`src/rtl/riscv_pkg.sv`:
```
// riscv_pkg -- shared types and constants for the RISC-V instruction fetch stage.
//
// Contents:
//   fetch_state_t  : fetch FSM states (IDLE, AR, R, RESP)
//   FETCH_ARPROT   : AXI ARPROT for instruction fetches (instruction, secure, unprivileged)
//   AXI_RESP_OKAY  : AXI OKAY response code
//   select_half()  : picks the 32-bit instruction out of a 64-bit memory word
package riscv_pkg;

    typedef enum logic [1:0] {
        IDLE = 2'd0,
        AR   = 2'd1,
        R    = 2'd2,
        RESP = 2'd3
    } fetch_state_t;

    localparam logic [2:0] FETCH_ARPROT  = 3'b100;
    localparam logic [1:0] AXI_RESP_OKAY = 2'b00;

    // PC[2] chooses the instruction within the 8-byte word (little-endian).
    function automatic logic [31:0] select_half(input logic [63:0] word, input logic upper);
        return upper ? word[63:32] : word[31:0];
    endfunction

endpackage

```
`src/rtl/riscv_fetch_line_buf.sv`:
```
// riscv_fetch_line_buf -- single-line instruction buffer holding one 64-bit
// memory word (two instructions) and its tag. Only instantiated when
// RISCV_FETCH_LINE_BUF_EN is defined.
//
// Ports:
//   clk, reset  : clock, asynchronous active-high reset (clears valid and tag)
//   lookup_tag  : tag of the address being looked up
//   hit         : valid && tag match && not being invalidated this cycle
//   hit_data    : stored 64-bit word
//   fill        : write fill_tag / fill_data and set valid
//   fill_tag    : tag to store
//   fill_data   : word to store
//   inval       : clear valid (flush or bus error); wins over fill and hit
module riscv_fetch_line_buf #(
    parameter int TAG_WIDTH  = 61,
    parameter int DATA_WIDTH = 64
) (
    input  logic                  clk,
    input  logic                  reset,
    input  logic [TAG_WIDTH-1:0]  lookup_tag,
    output logic                  hit,
    output logic [DATA_WIDTH-1:0] hit_data,
    input  logic                  fill,
    input  logic [TAG_WIDTH-1:0]  fill_tag,
    input  logic [DATA_WIDTH-1:0] fill_data,
    input  logic                  inval
);

    logic                  valid_q;
    logic [TAG_WIDTH-1:0]  tag_q;
    logic [DATA_WIDTH-1:0] data_q;

    always_ff @(posedge clk or posedge reset) begin
        if (reset) begin
            valid_q <= 1'b0;
            tag_q   <= '0;
        end else if (inval) begin
            valid_q <= 1'b0;
        end else if (fill) begin
            valid_q <= 1'b1;
            tag_q   <= fill_tag;
        end
    end

    // NOTE: the data word is never read while valid_q is 0, so it needs no
    // reset; leaving it out of the reset network keeps it a plain register bank.
    always_ff @(posedge clk) begin
        if (fill && !inval) begin
            data_q <= fill_data;
        end
    end

    // A flush coincident with the lookup must turn the hit into a miss.
    assign hit      = valid_q && (tag_q == lookup_tag) && !inval;
    assign hit_data = data_q;

endmodule

```
`src/rtl/riscv_instr_fetch.sv`:
```
// riscv_instr_fetch -- instruction fetch stage in front of the RISC-V core.
// Takes a PC + read strobe, fetches the containing 64-bit word over an
// AXI-Lite read-only master (one transaction outstanding) and returns one
// 32-bit instruction with a single-cycle valid pulse.
//
// Build option: RISCV_FETCH_LINE_BUF_EN -- when defined, a one-line buffer
// serves both halves of the last fetched word; when undefined every aligned
// fetch goes to the bus and i_flush is ignored.
//
// Ports:
//   clk, reset           : clock, asynchronous active-high reset
//   enable               : global enable; low freezes all state
//   i_read_instr, i_pc   : fetch request strobe and address
//   i_flush              : invalidate line buffer
//   o_instr, o_instr_valid, o_fetch_err : response (pulse), error qualifier
//   o_busy               : fetch in progress, new requests not accepted
//   o_araddr/o_arprot/o_arvalid/i_arready : AXI-Lite AR channel
//   i_rdata/i_rresp/i_rvalid/o_rready     : AXI-Lite R channel
module riscv_instr_fetch
    import riscv_pkg::*;
#(
    parameter int ADDR_WIDTH  = 64,
    parameter int DATA_WIDTH  = 64,
    parameter int INSTR_WIDTH = 32
) (
    input  logic                   clk,
    input  logic                   reset,
    input  logic                   enable,
    input  logic                   i_read_instr,
    input  logic [ADDR_WIDTH-1:0]  i_pc,
    input  logic                   i_flush,
    output logic [INSTR_WIDTH-1:0] o_instr,
    output logic                   o_instr_valid,
    output logic                   o_fetch_err,
    output logic                   o_busy,
    output logic [ADDR_WIDTH-1:0]  o_araddr,
    output logic [2:0]             o_arprot,
    output logic                   o_arvalid,
    input  logic                   i_arready,
    input  logic [DATA_WIDTH-1:0]  i_rdata,
    input  logic [1:0]             i_rresp,
    input  logic                   i_rvalid,
    output logic                   o_rready
);

    localparam int TAG_WIDTH = ADDR_WIDTH - 3;

    fetch_state_t state, state_next;

    logic                   half_q;      // PC[2] of the outstanding bus fetch
    logic [INSTR_WIDTH-1:0] pend_instr;  // response staged while in RESP
    logic                   pend_err;
    logic                   valid_q;
    logic                   err_q;

    logic                  misaligned;
    logic                  r_beat;
    logic                  bus_err;
    logic                  hit;
    logic [DATA_WIDTH-1:0] hit_data;

    assign misaligned = (i_pc[1:0] != 2'b00);
    assign r_beat     = enable && (state == R) && i_rvalid;
    assign bus_err    = r_beat && (i_rresp != AXI_RESP_OKAY);

`ifdef RISCV_FETCH_LINE_BUF_EN
    logic flush_seen;  // a flush arrived while this fetch was on the bus
    logic buf_inval;
    logic buf_fill;

    assign buf_inval = (enable && i_flush) || bus_err;
    assign buf_fill  = r_beat && !bus_err && !flush_seen && !i_flush;

    always_ff @(posedge clk or posedge reset) begin
        if (reset) begin
            flush_seen <= 1'b0;
        end else if (enable) begin
            if (state == IDLE && i_read_instr) begin
                flush_seen <= 1'b0;
            end else if ((state == AR || state == R) && i_flush) begin
                flush_seen <= 1'b1;
            end
        end
    end

    riscv_fetch_line_buf #(
        .TAG_WIDTH (TAG_WIDTH),
        .DATA_WIDTH(DATA_WIDTH)
    ) u_line_buf (
        .clk       (clk),
        .reset     (reset),
        .lookup_tag(i_pc[ADDR_WIDTH-1:3]),
        .hit       (hit),
        .hit_data  (hit_data),
        .fill      (buf_fill),
        .fill_tag  (o_araddr[ADDR_WIDTH-1:3]),
        .fill_data (i_rdata),
        .inval     (buf_inval)
    );
`else
    logic unused_flush;
    assign unused_flush = i_flush;
    assign hit          = 1'b0;
    assign hit_data     = '0;
`endif

    // ---------------- FSM: state register ----------------
    always_ff @(posedge clk or posedge reset) begin
        if (reset) begin
            state <= IDLE;
        end else begin
            state <= state_next;
        end
    end

    // ---------------- FSM: next state and busy ----------------
    // NOTE: every signal driven here gets a default first, so no path through
    // the case leaves one unassigned and no latch is inferred.
    always_comb begin
        state_next = state;
        o_busy     = (state != IDLE);
        if (enable) begin
            unique case (state)
                IDLE: begin
                    if (i_read_instr) begin
                        o_busy     = 1'b1;
                        state_next = (misaligned || hit) ? RESP : AR;
                    end
                end
                AR:   if (i_arready) state_next = R;
                R:    if (i_rvalid)  state_next = RESP;
                RESP: state_next = IDLE;
                default: state_next = IDLE;
            endcase
        end
    end

    // ---------------- Datapath and bus outputs ----------------
    // NOTE: registers are written with non-blocking assignments so every
    // read in this block sees the value from before the clock edge.
    always_ff @(posedge clk or posedge reset) begin
        if (reset) begin
            o_araddr   <= '0;
            o_arvalid  <= 1'b0;
            o_rready   <= 1'b0;
            o_instr    <= '0;
            half_q     <= 1'b0;
            pend_instr <= '0;
            pend_err   <= 1'b0;
            valid_q    <= 1'b0;
            err_q      <= 1'b0;
        end else begin
            // Response flags are pulses: they drop on the next edge even
            // while disabled, so a pulse is never stretched.
            valid_q <= 1'b0;
            err_q   <= 1'b0;
            if (enable) begin
                unique case (state)
                    IDLE: begin
                        if (i_read_instr) begin
                            if (misaligned) begin
                                pend_instr <= '0;
                                pend_err   <= 1'b1;
                            end else if (hit) begin
                                pend_instr <= select_half(hit_data, i_pc[2]);
                                pend_err   <= 1'b0;
                            end else begin
                                o_araddr  <= {i_pc[ADDR_WIDTH-1:3], 3'b000};
                                o_arvalid <= 1'b1;
                                half_q    <= i_pc[2];
                            end
                        end
                    end
                    AR: begin
                        if (i_arready) begin
                            o_arvalid <= 1'b0;
                            o_rready  <= 1'b1;
                        end
                    end
                    R: begin
                        if (i_rvalid) begin
                            o_rready   <= 1'b0;
                            pend_instr <= select_half(i_rdata, half_q);
                            pend_err   <= (i_rresp != AXI_RESP_OKAY);
                        end
                    end
                    RESP: begin
                        o_instr <= pend_instr;
                        valid_q <= 1'b1;
                        err_q   <= pend_err;
                    end
                    default: ;
                endcase
            end
        end
    end

    assign o_instr_valid = valid_q && enable;
    assign o_fetch_err   = err_q && enable;
    assign o_arprot      = FETCH_ARPROT;

`ifndef SYNTHESIS
    // The core must wait for o_busy to drop before issuing another request.
    a_no_req_while_busy: assert property (@(posedge clk) disable iff (reset)
        !(enable && i_read_instr && state != IDLE));
`endif

endmodule

```
`config.mk`:
```
export PLATFORM = asap7
export DESIGN_NAME = riscv_instr_fetch
export DESIGN_NICKNAME = d
export VERILOG_FILES = /design/src/rtl/riscv_pkg.sv /design/src/rtl/riscv_fetch_line_buf.sv /design/src/rtl/riscv_instr_fetch.sv
export SDC_FILE = /design/constraint.sdc
export NUM_CORES = 1
export LEC_CHECK = 0
export ABC_AREA = 1
export BUFFER_PORTS_ARGS = -buffer_cell BUFx2_ASAP7_75t_R
export CORE_AREA = 1.5 1.5 16.6 19.8
export CORNER = WC
export DETAILED_ROUTE_END_ITERATION = 10
export DIE_AREA = 0 0 18.1 21.3
export PLACE_DENSITY_LB_ADDON = 0.12
export SKIP_LAST_GASP = 1
export SLEW_MARGIN = 20
export SYNTH_ARGS = -nofsm -noshare
export SYNTH_HDL_FRONTEND = slang
export SYNTH_SLANG_ARGS = --single-unit
```
`constraint.sdc`:
```
# times in ps, capacitances in fF
create_clock -name clk -period 820 [get_ports clk]
set_input_delay 0 -clock clk [delete_from_list [all_inputs] [get_ports clk]]
set_output_delay 0 -clock clk [all_outputs]
set_load 5 [all_outputs]
```
; ---- After elaboration in Yosys (flattened, before gate mapping)
; Cells that the tools add are included.
[word_totals]
elab_cells = 62
regBits = 133
latchBits = 0
inputBits = 137
mem_count = 0
ramBits = 0
out_inout_bits = 104
rom_bits = 0
[op_classes]
n_eq_ne = 8
n_reduce_logical = 15
order_cmp = 0
shifts = 0
n_bitwise = 1
n_div = 0
n_addsub = 0
n_mux = 28
multipliers = 0
[ops]
columns = operator, n
row1 = 32-bit two-way mux, 4
row2 = 32-bit case mux with 2 select lines, 1
row3 = 1-bit two-way mux, 15
row4 = 4-bit AND reduction, 3
row5 = 2-bit nonzero test, 6
row6 = "2-bit inequality test, second input constant", 5
row7 = 5-bit AND reduction, 2
row8 = 2-bit two-way mux, 4
row9 = 2-bit case mux with 4 select lines, 1
row10 = 1-bit case mux with 2 select lines, 3
row11 = "2-bit == test, second input constant", 2
row12 = "2-bit by 1-bit == test with 1-bit output, second input constant", 1
row13 = 1-bit logical AND, 2
row14 = 2-bit logical NOT, 1
row15 = 2-bit AND reduction, 1
row16 = 1-bit NOT, 1

; ---- Depth between registers and ports, before layout
; Gate-level depths: netlist (run 1).
[depth]
depth_word = 4
mapped_depth = 8
ltp_nobuf = 6

; ---- Least setup slack after synthesis (run 1)
; OpenSTA, ideal clock, no wires.
[synth_timing]
path_kind = reg2reg
from = reg state[0]
to = reg state[1]
path_slack_ps = 451.3
n_path_buf = 2
stages_incl_launch_ff = 8
required_ps = 783.8
setup_ps = 36.2
arrival_ps = 332.5
period_less_slack_ps = 368.7
cell_sequence = DFFASRHQNx1 -> BUFx12f -> NAND2x1 -> NOR2x1 -> NOR2x2 -> BUFx12f -> NAND3x1 -> NAND2x2
[synth_via]
elab_chain_cells = 3
elab_cells_between_ends = 9
cone_classes = eq/ne (6) / mux (1) / reduce/logical (2)
[synth_lines]
columns = item, line_no
row1 = "start, declared", riscv_instr_fetch.sv:48  ; fetch_state_t state, state_next;
row2 = "start signal, assigned", riscv_instr_fetch.sv:112  ; state <= state_next;
row3 = "2-bit == test, or another cell as far along", riscv_instr_fetch.sv:123  ; unique case (state)
row4 = 2-bit inequality test (no line), --
row5 = 4-bit AND reduction (no line), --
; Several ways; a longest one is shown, not always the timed one.
; A chain may end at the register's enable or synchronous reset.

; ---- Worst setup path in the final report (run 1)
[layout_timing]
from = reg state[0]
to = reg o_araddr[21]
[layout_via]
elab_chain_cells = 2
[layout_lines]
columns = item, line_no
row1 = 2-bit logical NOT, riscv_instr_fetch.sv:158  ; unique case (state)
row2 = 4-bit AND reduction (no line), --
row3 = "end signal, assigned", riscv_instr_fetch.sv:168  ; o_araddr <= {i_pc[ADDR_WIDTH-1:3], 3'b000};
row4 = "end, declared", riscv_instr_fetch.sv:36  ; output logic [ADDR_WIDTH-1:0] o_araddr,
; No other way between the ends.

==> impl_metrics.tcl, run 1 <==
set metrics [dict create \
    critPathCaptureType "flip-flop" \
    vias_per_cell 5.33 \
    ctsResizeCount 0 \
    dpl.cell_count 1215 \
    portBuffers 233 \
    m2Wirelength_um 944 \
    final_nets 1704 \
    fin_worst_skew_ps 6.99 \
    coreArea_um2 273 \
    drive_gt1_share_pct 48.3 \
    cts_sinks 133 \
    cap_viol_max_count 0 \
    globalplace.congestion 0.524 \
    setup_viol_count_final 0 \
    wl_m4_um 288 \
    postCtsSetupRepairBufs 0 \
    slew_headroom_pct 28.2 \
    crit_arrival_ps 733 \
    first_global_vias 8187 \
    yosysWarningCount 1 \
    antenna_left 0 \
    ios 241 \
    fin_cells 1713 \
    required_ps 909 \
    worstMarginPinSlew_ps 230 \
    h-tree-depth 4 \
    crit_start "state[0]$_DFFE_PP0P_" \
    row_count 67 \
    worstSetupStartpointType "flip-flop" \
    area_growth_pct 58.0 \
    vias 9130 \
    leakage_nw 1770 \
    synth_top_area_share_pct 47.1 \
    die_h_um 21.3 \
    placed_area_um2 129 \
    outcome "finished clean" \
    p_per_area_nw_per_um2 5420 \
    clock.fmax_mhz 1550 \
    ys_types 25 \
    wl_mm 2.65 \
    rr_startpoint "state[0]$_DFFE_PP0P_" \
    start_util_pct 39.3 \
    min_path_type "input port to flip-flop" \
    clockBufferDepth 2 \
    first_iter_violations 160 \
    hold_start "i_pc[10]" \
    final-hold-violation-count 0 \
    syn_inst 750 \
    netlist_area_um2 107 \
    rsz0062_at_grt "no" \
    ys_ff_latch 133 \
    final_cell_mix "BUFx2 (705), NAND2x1 (164), INVx1 (135)" \
    post_drt_wl_per_cell_um 1.54 \
    syn_area_per_cell_um2 0.143 \
    final_common_cell "BUFx2" \
    cts_buffers 17 \
    fill_cells 1498 \
    slew_viol_final 0 \
    yosys.area.top_type "DFFASRHQNx1" \
    gr-total-overflow 0 \
    wl_m3_mm 1.29 \
    fin_hold_ws_ps 7.27 \
    drc 0 \
    yosysSeqAreaShare_pct 47.1 \
    cts_tree "built" \
    cts_root_buf "BUFx4" \
    tns_ps 0 \
    grt_max_degree 85 \
    design.die.area_um2 386 \
    post-route-period-util_pct 78.5 \
    diodes 0 \
    design_area_um2 169 \
    grtUsageTotal_pct 7.97 \
    clock_latency_ps 123 \
    clk_pin_slew_ps 21 \
    ir_drop_v 0.00234 \
    crit_fanout 38 \
    critPathKind "flip-flop to flip-flop" \
    grt_pass1_wl_mm 3.99 \
    dp_hpwl_mm 1.70 \
    firstDrtPassIters 4 \
    synth_area_leaders "DFFASRHQNx1 (47%), NAND2x1 (13%), OAI21x1 (11%)" \
    die_w_um 18.1 \
    period_minus_slack_ps 644 \
    cts_hold_buf 251 \
]
final cells by class:
type | instances | area [µm²] | area share (%)
inverters | 139 | 6.21 | 3.67
tie cells | 139 | 6.08 | 3.60
clock inverters | 1 | 0.0729 | 0.0431
flip-flops and latches | 133 | 50.4 | 29.8
repair buffers | 713 | 52.9 | 31.3
well taps | 134 | 3.91 | 2.31
multi-input cells | 424 | 44.3 | 26.2
clock buffers | 30 | 5.12 | 3.03
state kept, by name, summed over array words and instances (netlist names):
| signal | count |
|---|---|
| o_instr | 32 |
| half_q | 1 |
| valid_q | 1 |
| err_q | 1 |
| o_arvalid | 1 |
| o_araddr | 61 |
| o_rready | 1 |
| pend_instr | 32 |
| state | 2 |
| pend_err | 1 |
path summary, 6_finish.rpt:
kind | to | slack [ps] | cells past startpoint
worst min register to register | o_instr[27]$_DFFE_PP0P_ | 97 | 2
worst max-delay path | o_araddr[21]$_DFFE_PP0P_ | 176 | 8
max in group asynchronous | o_araddr[6]$_DFFE_PP0P_ | 710 | 6
min in group asynchronous | o_araddr[36]$_DFFE_PP0P_ | 9 | 6
worst min-delay path | o_araddr[10]$_DFFE_PP0P_ | 7 | 7
worst max register to register | o_araddr[21]$_DFFE_PP0P_ | 176 | 8
synth_stat cells:
cell type and instances:
AO21x1 33, BUFx3 11, OR3x1 1, OAI21x1 98
NOR2x2 2, DFFASRHQNx1 133, NOR3x1 1, NOR2x1 40
BUFx6f 14, TIELOx1 1, AND3x1 2, NAND2x2 9
INVx3 1, BUFx2 17, BUFx12f 4, BUFx4f 6
INVx4 1, AND2x4 1, NAND2x1 164, AOI21x1 36
OA21x2 1, TIEHIx1 1, INVx1 137, NAND3x1 35
AND2x2 1
report_power, final:
| part | switching, W | total (W) | internal, W |
|---|---|---|---|
| clock | 0.0000553 | 0.000153 | 0.0000977 |
| sequential | 0.0000418 | 0.000268 | 0.000226 |
| combinational | 0.000287 | 0.000496 | 0.000207 |
critical path: stages, from the launching register on:
cell and delay (ps):
DFFASRHQNx1 154, AND2x4 66, NAND2x2 19, NOR2x2 92, BUFx3 137, NAND2x1 33, BUFx2 41, OAI21x1 11
BUFx2 36
metal layers:
layer | GRT usage [%] | share of wire (%) | vias to the layer above
M7 | 0 | 0 | -
M4 | 3.56 | 11 | 117
M1 | - | - | 3769
M3 | 15.8 | 49 | 461
M2 | 16.6 | 36 | 4783
M6 | 0 | 0 | 0
M5 | 3.14 | 4.6 | 0
per-stage QoR:
step	setup WS [ps]	util, %	power [W]
3_3_place_gp	246	47.3	0.000661
2_1_floorplan	187	-	0.000592
5_1_grt	153	62.0	0.000956
6_report	176	62.0	0.000917
4_1_cts	185	56.1	0.000867
3_5_place_dp	238	47.5	0.000666
logic make-up after synthesis:
kind of cell,synth area share (%)
AO/OA/AOI/OAI,17.4
AND/OR/NAND/NOR,24.0
buffers and inverters,11.4
other,0.0818
flip-flops,47.1
Power figures use the tool's default switching activity.
==> run 2, diff against run 1 <==
==> constraint.sdc (replaced) <==
# times in ps, capacitances in fF
create_clock -name clk -period 660 [get_ports clk]
set_input_delay 0 -clock clk [delete_from_list [all_inputs] [get_ports clk]]
set_output_delay 0 -clock clk [all_outputs]
set_load 5 [all_outputs]
==> run 2 against run 1 <==
Non-clock buffer count is 7 higher. Wire length increased by 0.23%. Combinational power up 24%. Clock skew is 0.93 ps higher. Worst setup slack lost 100 ps. Register-to-register slack worse by 100 ps. Flip-flop and latch count did not move. Final cell count up 0.47%. Maximum frequency increased by 9.7%. Clock power up 24%. Global-route usage about the same. Critical endpoint is now half_q$_DFFE_PP0P_.
==> impl_metrics.tcl, run 2 (synthesis gave the netlist of run 1 again) <==
set metrics [dict create \
    dp_hpwl_mm 1.70 \
    die_h_um 21.3 \
    final_nets 1711 \
    final-hold-violation-count 0 \
    first_iter_violations 81 \
    cts_hold_buf 251 \
    gr-total-overflow 0 \
    globalplace.congestion 0.528 \
    slew_headroom_pct 31.1 \
    leakage_nw 1800 \
    min_path_type "input port to flip-flop" \
    top_register "o_araddr" \
    diodes 0 \
    die_w_um 18.1 \
    crit_arrival_ps 678 \
    vias 9176 \
    clock.fmax_mhz 1710 \
    worstSetupStartpointType "flip-flop" \
    worstMarginPinSlew_ps 220 \
    cp_top_family "simple AND/OR/NAND/NOR gates" \
    start_util_pct 39.3 \
    critPathKind "flip-flop to flip-flop" \
    grtUsageTotal_pct 7.92 \
    crit_chain "AND2x4 > NAND2x2 > NOR2x2 > BUFx5 > NAND2x1 > BUFx2 > OAI21x1 > BUFx2" \
    cap_viol_max_count 0 \
    drc 0 \
    setup_viol_count_final 0 \
    ir_drop_v 0.00263 \
    period_minus_slack_ps 586 \
    portBuffers 233 \
    first_global_vias 8010 \
    drive_gt1_share_pct 48.5 \
    vias_per_cell 5.33 \
    cts_root_buf "BUFx4" \
    crit_top_cell "BUFx2" \
    cts_buffers 17 \
    area_growth_pct 58.9 \
    dpl.cell_count 1216 \
    final_cell_mix "BUFx2 (705), NAND2x1 (164), INVx1 (135)" \
    row_count 67 \
    largestRegisters "o_araddr: 61 flops, o_instr: 32 flops, pend_instr: 32 flops" \
    final_common_cell "BUFx2" \
    fin_cells 1721 \
    antenna_left 0 \
    grt_pass1_wl_mm 3.96 \
    rsz0062_at_grt "no" \
    post_drt_wl_per_cell_um 1.54 \
    tns_ps 0 \
    crit_start "state[0]$_DFFE_PP0P_" \
    crit_fanout 26 \
    hold_start "i_pc[46]" \
    coreArea_um2 273 \
    slew_viol_final 0 \
    required_ps 751 \
    fin_worst_skew_ps 7.92 \
    firstDrtPassIters 5 \
    cp_slowest_cell "DFFASRHQNx1" \
    wl_mm 2.65 \
    design.die.area_um2 386 \
    clockBufferDepth 2 \
    cts_sinks 133 \
    h-tree-depth 4 \
    postCtsSetupRepairBufs 0 \
    post-route-period-util_pct 88.9 \
    clk_pin_slew_ps 22 \
    rr_startpoint "state[0]$_DFFE_PP0P_" \
    critPathCaptureType "flip-flop" \
    largest_register_ffs 61 \
    outcome "finished clean" \
    p_per_area_nw_per_um2 6700 \
    ios 241 \
    postLayoutCoreUtil_pct 62.4 \
    clock_latency_ps 125 \
    max_stage_delay_ps 155 \
    timing.critical_path.buf_inv 3 \
    ctsResizeCount 0 \
    cts_tree "built" \
    grt_max_degree 79 \
]
-- run 2: tightest hold or removal path: cells and delay by family --
kind                   cells  cell delay [ps]
AO/OA/AOI/OAI              1               10
buffers and inverters      5              129
AND/OR/NAND/NOR            1               15
-- run 2: power by group --
group	leakage (nW)	internal [W]	switching, W
clock	102	0.000117	0.0000730
combinational	1400	0.000258	0.000358
sequential	298	0.000280	0.0000523
total	1800	0.000655	0.000483
-- run 2: layout make-up --
cell class,count,area (µm²)
clock buffer,26,4.72
clock inverter,6,0.452
fill,1524,102
inverter,139,6.21
multi-input combinational,424,44.3
sequential,133,50.4
tap,134,3.91
tie,139,6.08
timing repair buffer,720,53.9
-- run 2: worst paths after layout --
kind                                            end  slack, ps  cells past startpoint
setup / recovery                 half_q$_DFFE_PP0P_         74                      8
hold / removal             o_araddr[46]$_DFFE_PP0P_          6                      7
setup reg to reg                 half_q$_DFFE_PP0P_         74                      8
hold reg to reg             o_instr[18]$_DFFE_PP0P_         96                      2
max in group asynchronous  o_araddr[32]$_DFFE_PP0P_        501                      8
min in group asynchronous   o_instr[15]$_DFFE_PP0P_         25                      7
-- run 2: routing by layer --
| metal | track usage, % | wire, µm | vias up | part of all wire (%) |
|---|---|---|---|---|
| M7 | 0 | 0 | - | 0 |
| M6 | 0 | 0 | 0 | 0 |
| M5 | 3.05 | 127 | 2 | 4.8 |
| M4 | 3.23 | 281 | 124 | 11 |
| M3 | 15.4 | 1290 | 457 | 49 |
| M2 | 17.3 | 951 | 4809 | 36 |
| M1 | - | - | 3784 | - |
-- run 2: per-stage QoR --
step           total power [W]  setup slack (ps)  hold slack (ps)  instance area [µm²]
2_1_floorplan         0.000735              27.3             8.91                  113
3_3_place_gp          0.000823               135             37.0                  130
3_5_place_dp          0.000826               132             37.9                  130
4_1_cts                0.00108              77.5            -77.9                  153
5_1_grt                0.00119              55.6            0.603                  170
6_report               0.00114              73.5             6.46                  170
==> run 3, diff against run 2 <==
==> constraint.sdc (replaced) <==
# times in ps, capacitances in fF
create_clock -name clk -period 660 [get_ports clk]
set_input_delay 99 -clock clk [delete_from_list [all_inputs] [get_ports clk]]
set_output_delay 99 -clock clk [all_outputs]
set_load 5 [all_outputs]
==> run 3 against run 2 <==
Clock skew is 0.38 ps lower. Register-to-register slack better by 59 ps. First-iteration DRC count is 91% higher. Worst hold slack better by 0.58 ps. Sequential power hardly changed. Worst setup slack better by 59 ps. Clock power is 7% lower. Final cell count is 27% lower. Core utilization is 13 points lower. Flip-flop and latch count stayed put. Largest power group unchanged.
==> impl_metrics.tcl, run 3 (synthesis gave the netlist of run 1 again) <==
set metrics [dict create \
    vias_per_cell 5.75 \
    drive_gt1_share_pct 27.6 \
    reg2reg_depth 6 \
    ios 241 \
    grt_max_degree 92 \
    top_register "o_araddr" \
    worstMarginPinSlew_ps 225 \
    total_power_w 0.000996 \
    final_cell_mix "BUFx2 (257), NAND2x1 (164), INVx1 (135)" \
    die_w_um 18.1 \
    vias 7257 \
    portBuffers 233 \
    hold_start "i_pc[14]" \
    post_drt_wl_per_cell_um 1.78 \
    crit_fanout 26 \
    area_growth_pct 27.0 \
    wl_mm 2.25 \
    largestRegisters "o_araddr: 61 flops, o_instr: 32 flops, pend_instr: 32 flops" \
    cts_hold_buf 0 \
    grt_pass1_wl_mm 3.53 \
    gr-total-overflow 0 \
    firstDrtPassIters 4 \
    outcome "finished clean" \
    design.die.area_um2 386 \
    postCtsSetupRepairBufs 0 \
    whs_endpoint "o_araddr[14]$_DFFE_PP0P_" \
    first_iter_violations 155 \
    start_util_pct 39.3 \
    tns_ps 0 \
    clockBufferDepth 2 \
    final-hold-violation-count 0 \
    required_ps 744 \
    ir_drop_v 0.00255 \
    critPathCaptureType "flip-flop" \
    globalplace.congestion 0.523 \
    worstSetupStartpointType "flip-flop" \
    fin_hold_ws_ps 7.05 \
    holdPathStages 3 \
    fin_worst_skew_ps 7.54 \
    clk_pin_slew_ps 21 \
    grtUsageTotal_pct 7.17 \
    p_per_area_nw_per_um2 7330 \
    setup_viol_count_final 0 \
    slew_viol_final 0 \
    clock.fmax_mhz 1900 \
    antenna_left 0 \
    leakage_nw 1230 \
    final_common_cell "BUFx2" \
    cts_root_buf "BUFx4" \
    r2r-end "half_q$_DFFE_PP0P_" \
    die_h_um 21.3 \
    coreArea_um2 273 \
    crit_arrival_ps 611 \
    final_nets 1255 \
    rr_startpoint "state[0]$_DFFE_PP0P_" \
    slew_headroom_pct 29.7 \
    ctsResizeCount 0 \
    row_count 67 \
    first_global_vias 6767 \
    period_minus_slack_ps 528 \
    rsz0062_at_grt "no" \
    drc 0 \
    cap_viol_max_count 0 \
    cts_buffers 17 \
    dp_hpwl_mm 1.71 \
    fill_cells 1521 \
    diodes 0 \
    min_path_type "input port to flip-flop" \
    post-route-period-util_pct 79.9 \
    clock_latency_ps 123 \
    cts_tree "built" \
    regToRegSetupSlack_ps 132 \
    largest_register_ffs 61 \
    h-tree-depth 4 \
    cts_sinks 133 \
    critPathKind "flip-flop to flip-flop" \
]
==> run 3: layout make-up <==
class / instances / area (µm²) / share of cell area, %
Clock buffer: 27 / 4.51 / 3.32
Clock inverter: 3 / 0.233 / 0.172
Sequential cell: 133 / 50.4 / 37.1
Multi-Input combinational cell: 424 / 44.3 / 32.6
Timing Repair Buffer: 264 / 20.2 / 14.8
Inverter: 139 / 6.24 / 4.59
Tap cell: 134 / 3.91 / 2.88
Tie cell: 139 / 6.08 / 4.47
==> run 3: through the flow <==
stage / setup slack (ps) / cell area [µm²] / util, % / instances
6_report: 132 / 136 / 49.9 / 1263
5_1_grt: 114 / 136 / 49.9 / 1263
4_1_cts: 133 / 134 / 49.3 / 1247
3_5_place_dp: 138 / 130 / 47.6 / 1217
3_3_place_gp: 138 / 130 / 47.6 / 1217
2_1_floorplan: 259 / 113 / - / 887
==> run 3: worst max-delay path by stage <==
stage          slack, ps                  from  cells after the start                  to
2_1_floorplan        259                 reset                      1     err_q$_DFF_PP0_
3_3_place_gp         138  state[0]$_DFFE_PP0P_                      6  half_q$_DFFE_PP0P_
3_5_place_dp         138  state[0]$_DFFE_PP0P_                      6  half_q$_DFFE_PP0P_
4_1_cts              133  state[0]$_DFFE_PP0P_                      6  half_q$_DFFE_PP0P_
5_1_grt              114  state[0]$_DFFE_PP0P_                      6  half_q$_DFFE_PP0P_
6_report             132  state[0]$_DFFE_PP0P_                      6  half_q$_DFFE_PP0P_
==> run 3: power by group <==
group          internal, W  switching (W)  leakage, nW  total (W)
registers         0.000280      0.0000508          298   0.000331
clock network     0.000108      0.0000687         91.9   0.000176
logic             0.000164       0.000323          840   0.000488
total             0.000552       0.000443         1230   0.000996
==> run 3: metal layers <==
metal,track usage [%],part of all wire (%),routed length (µm)
M7,0,0,0
M4,3.39,11,252
M5,3.80,7.3,164
M6,0,0,0
M2,16.0,38,861
M3,12.6,43,971
==> run 3: critical path, cell delays in order, from the launching register on <==
cell and delay (ps):
DFFASRHQNx1 155, AND2x4 66, NAND2x2 18, NOR2x2 84, BUFx5 105, NAND2x1 30, OAI21x1 15
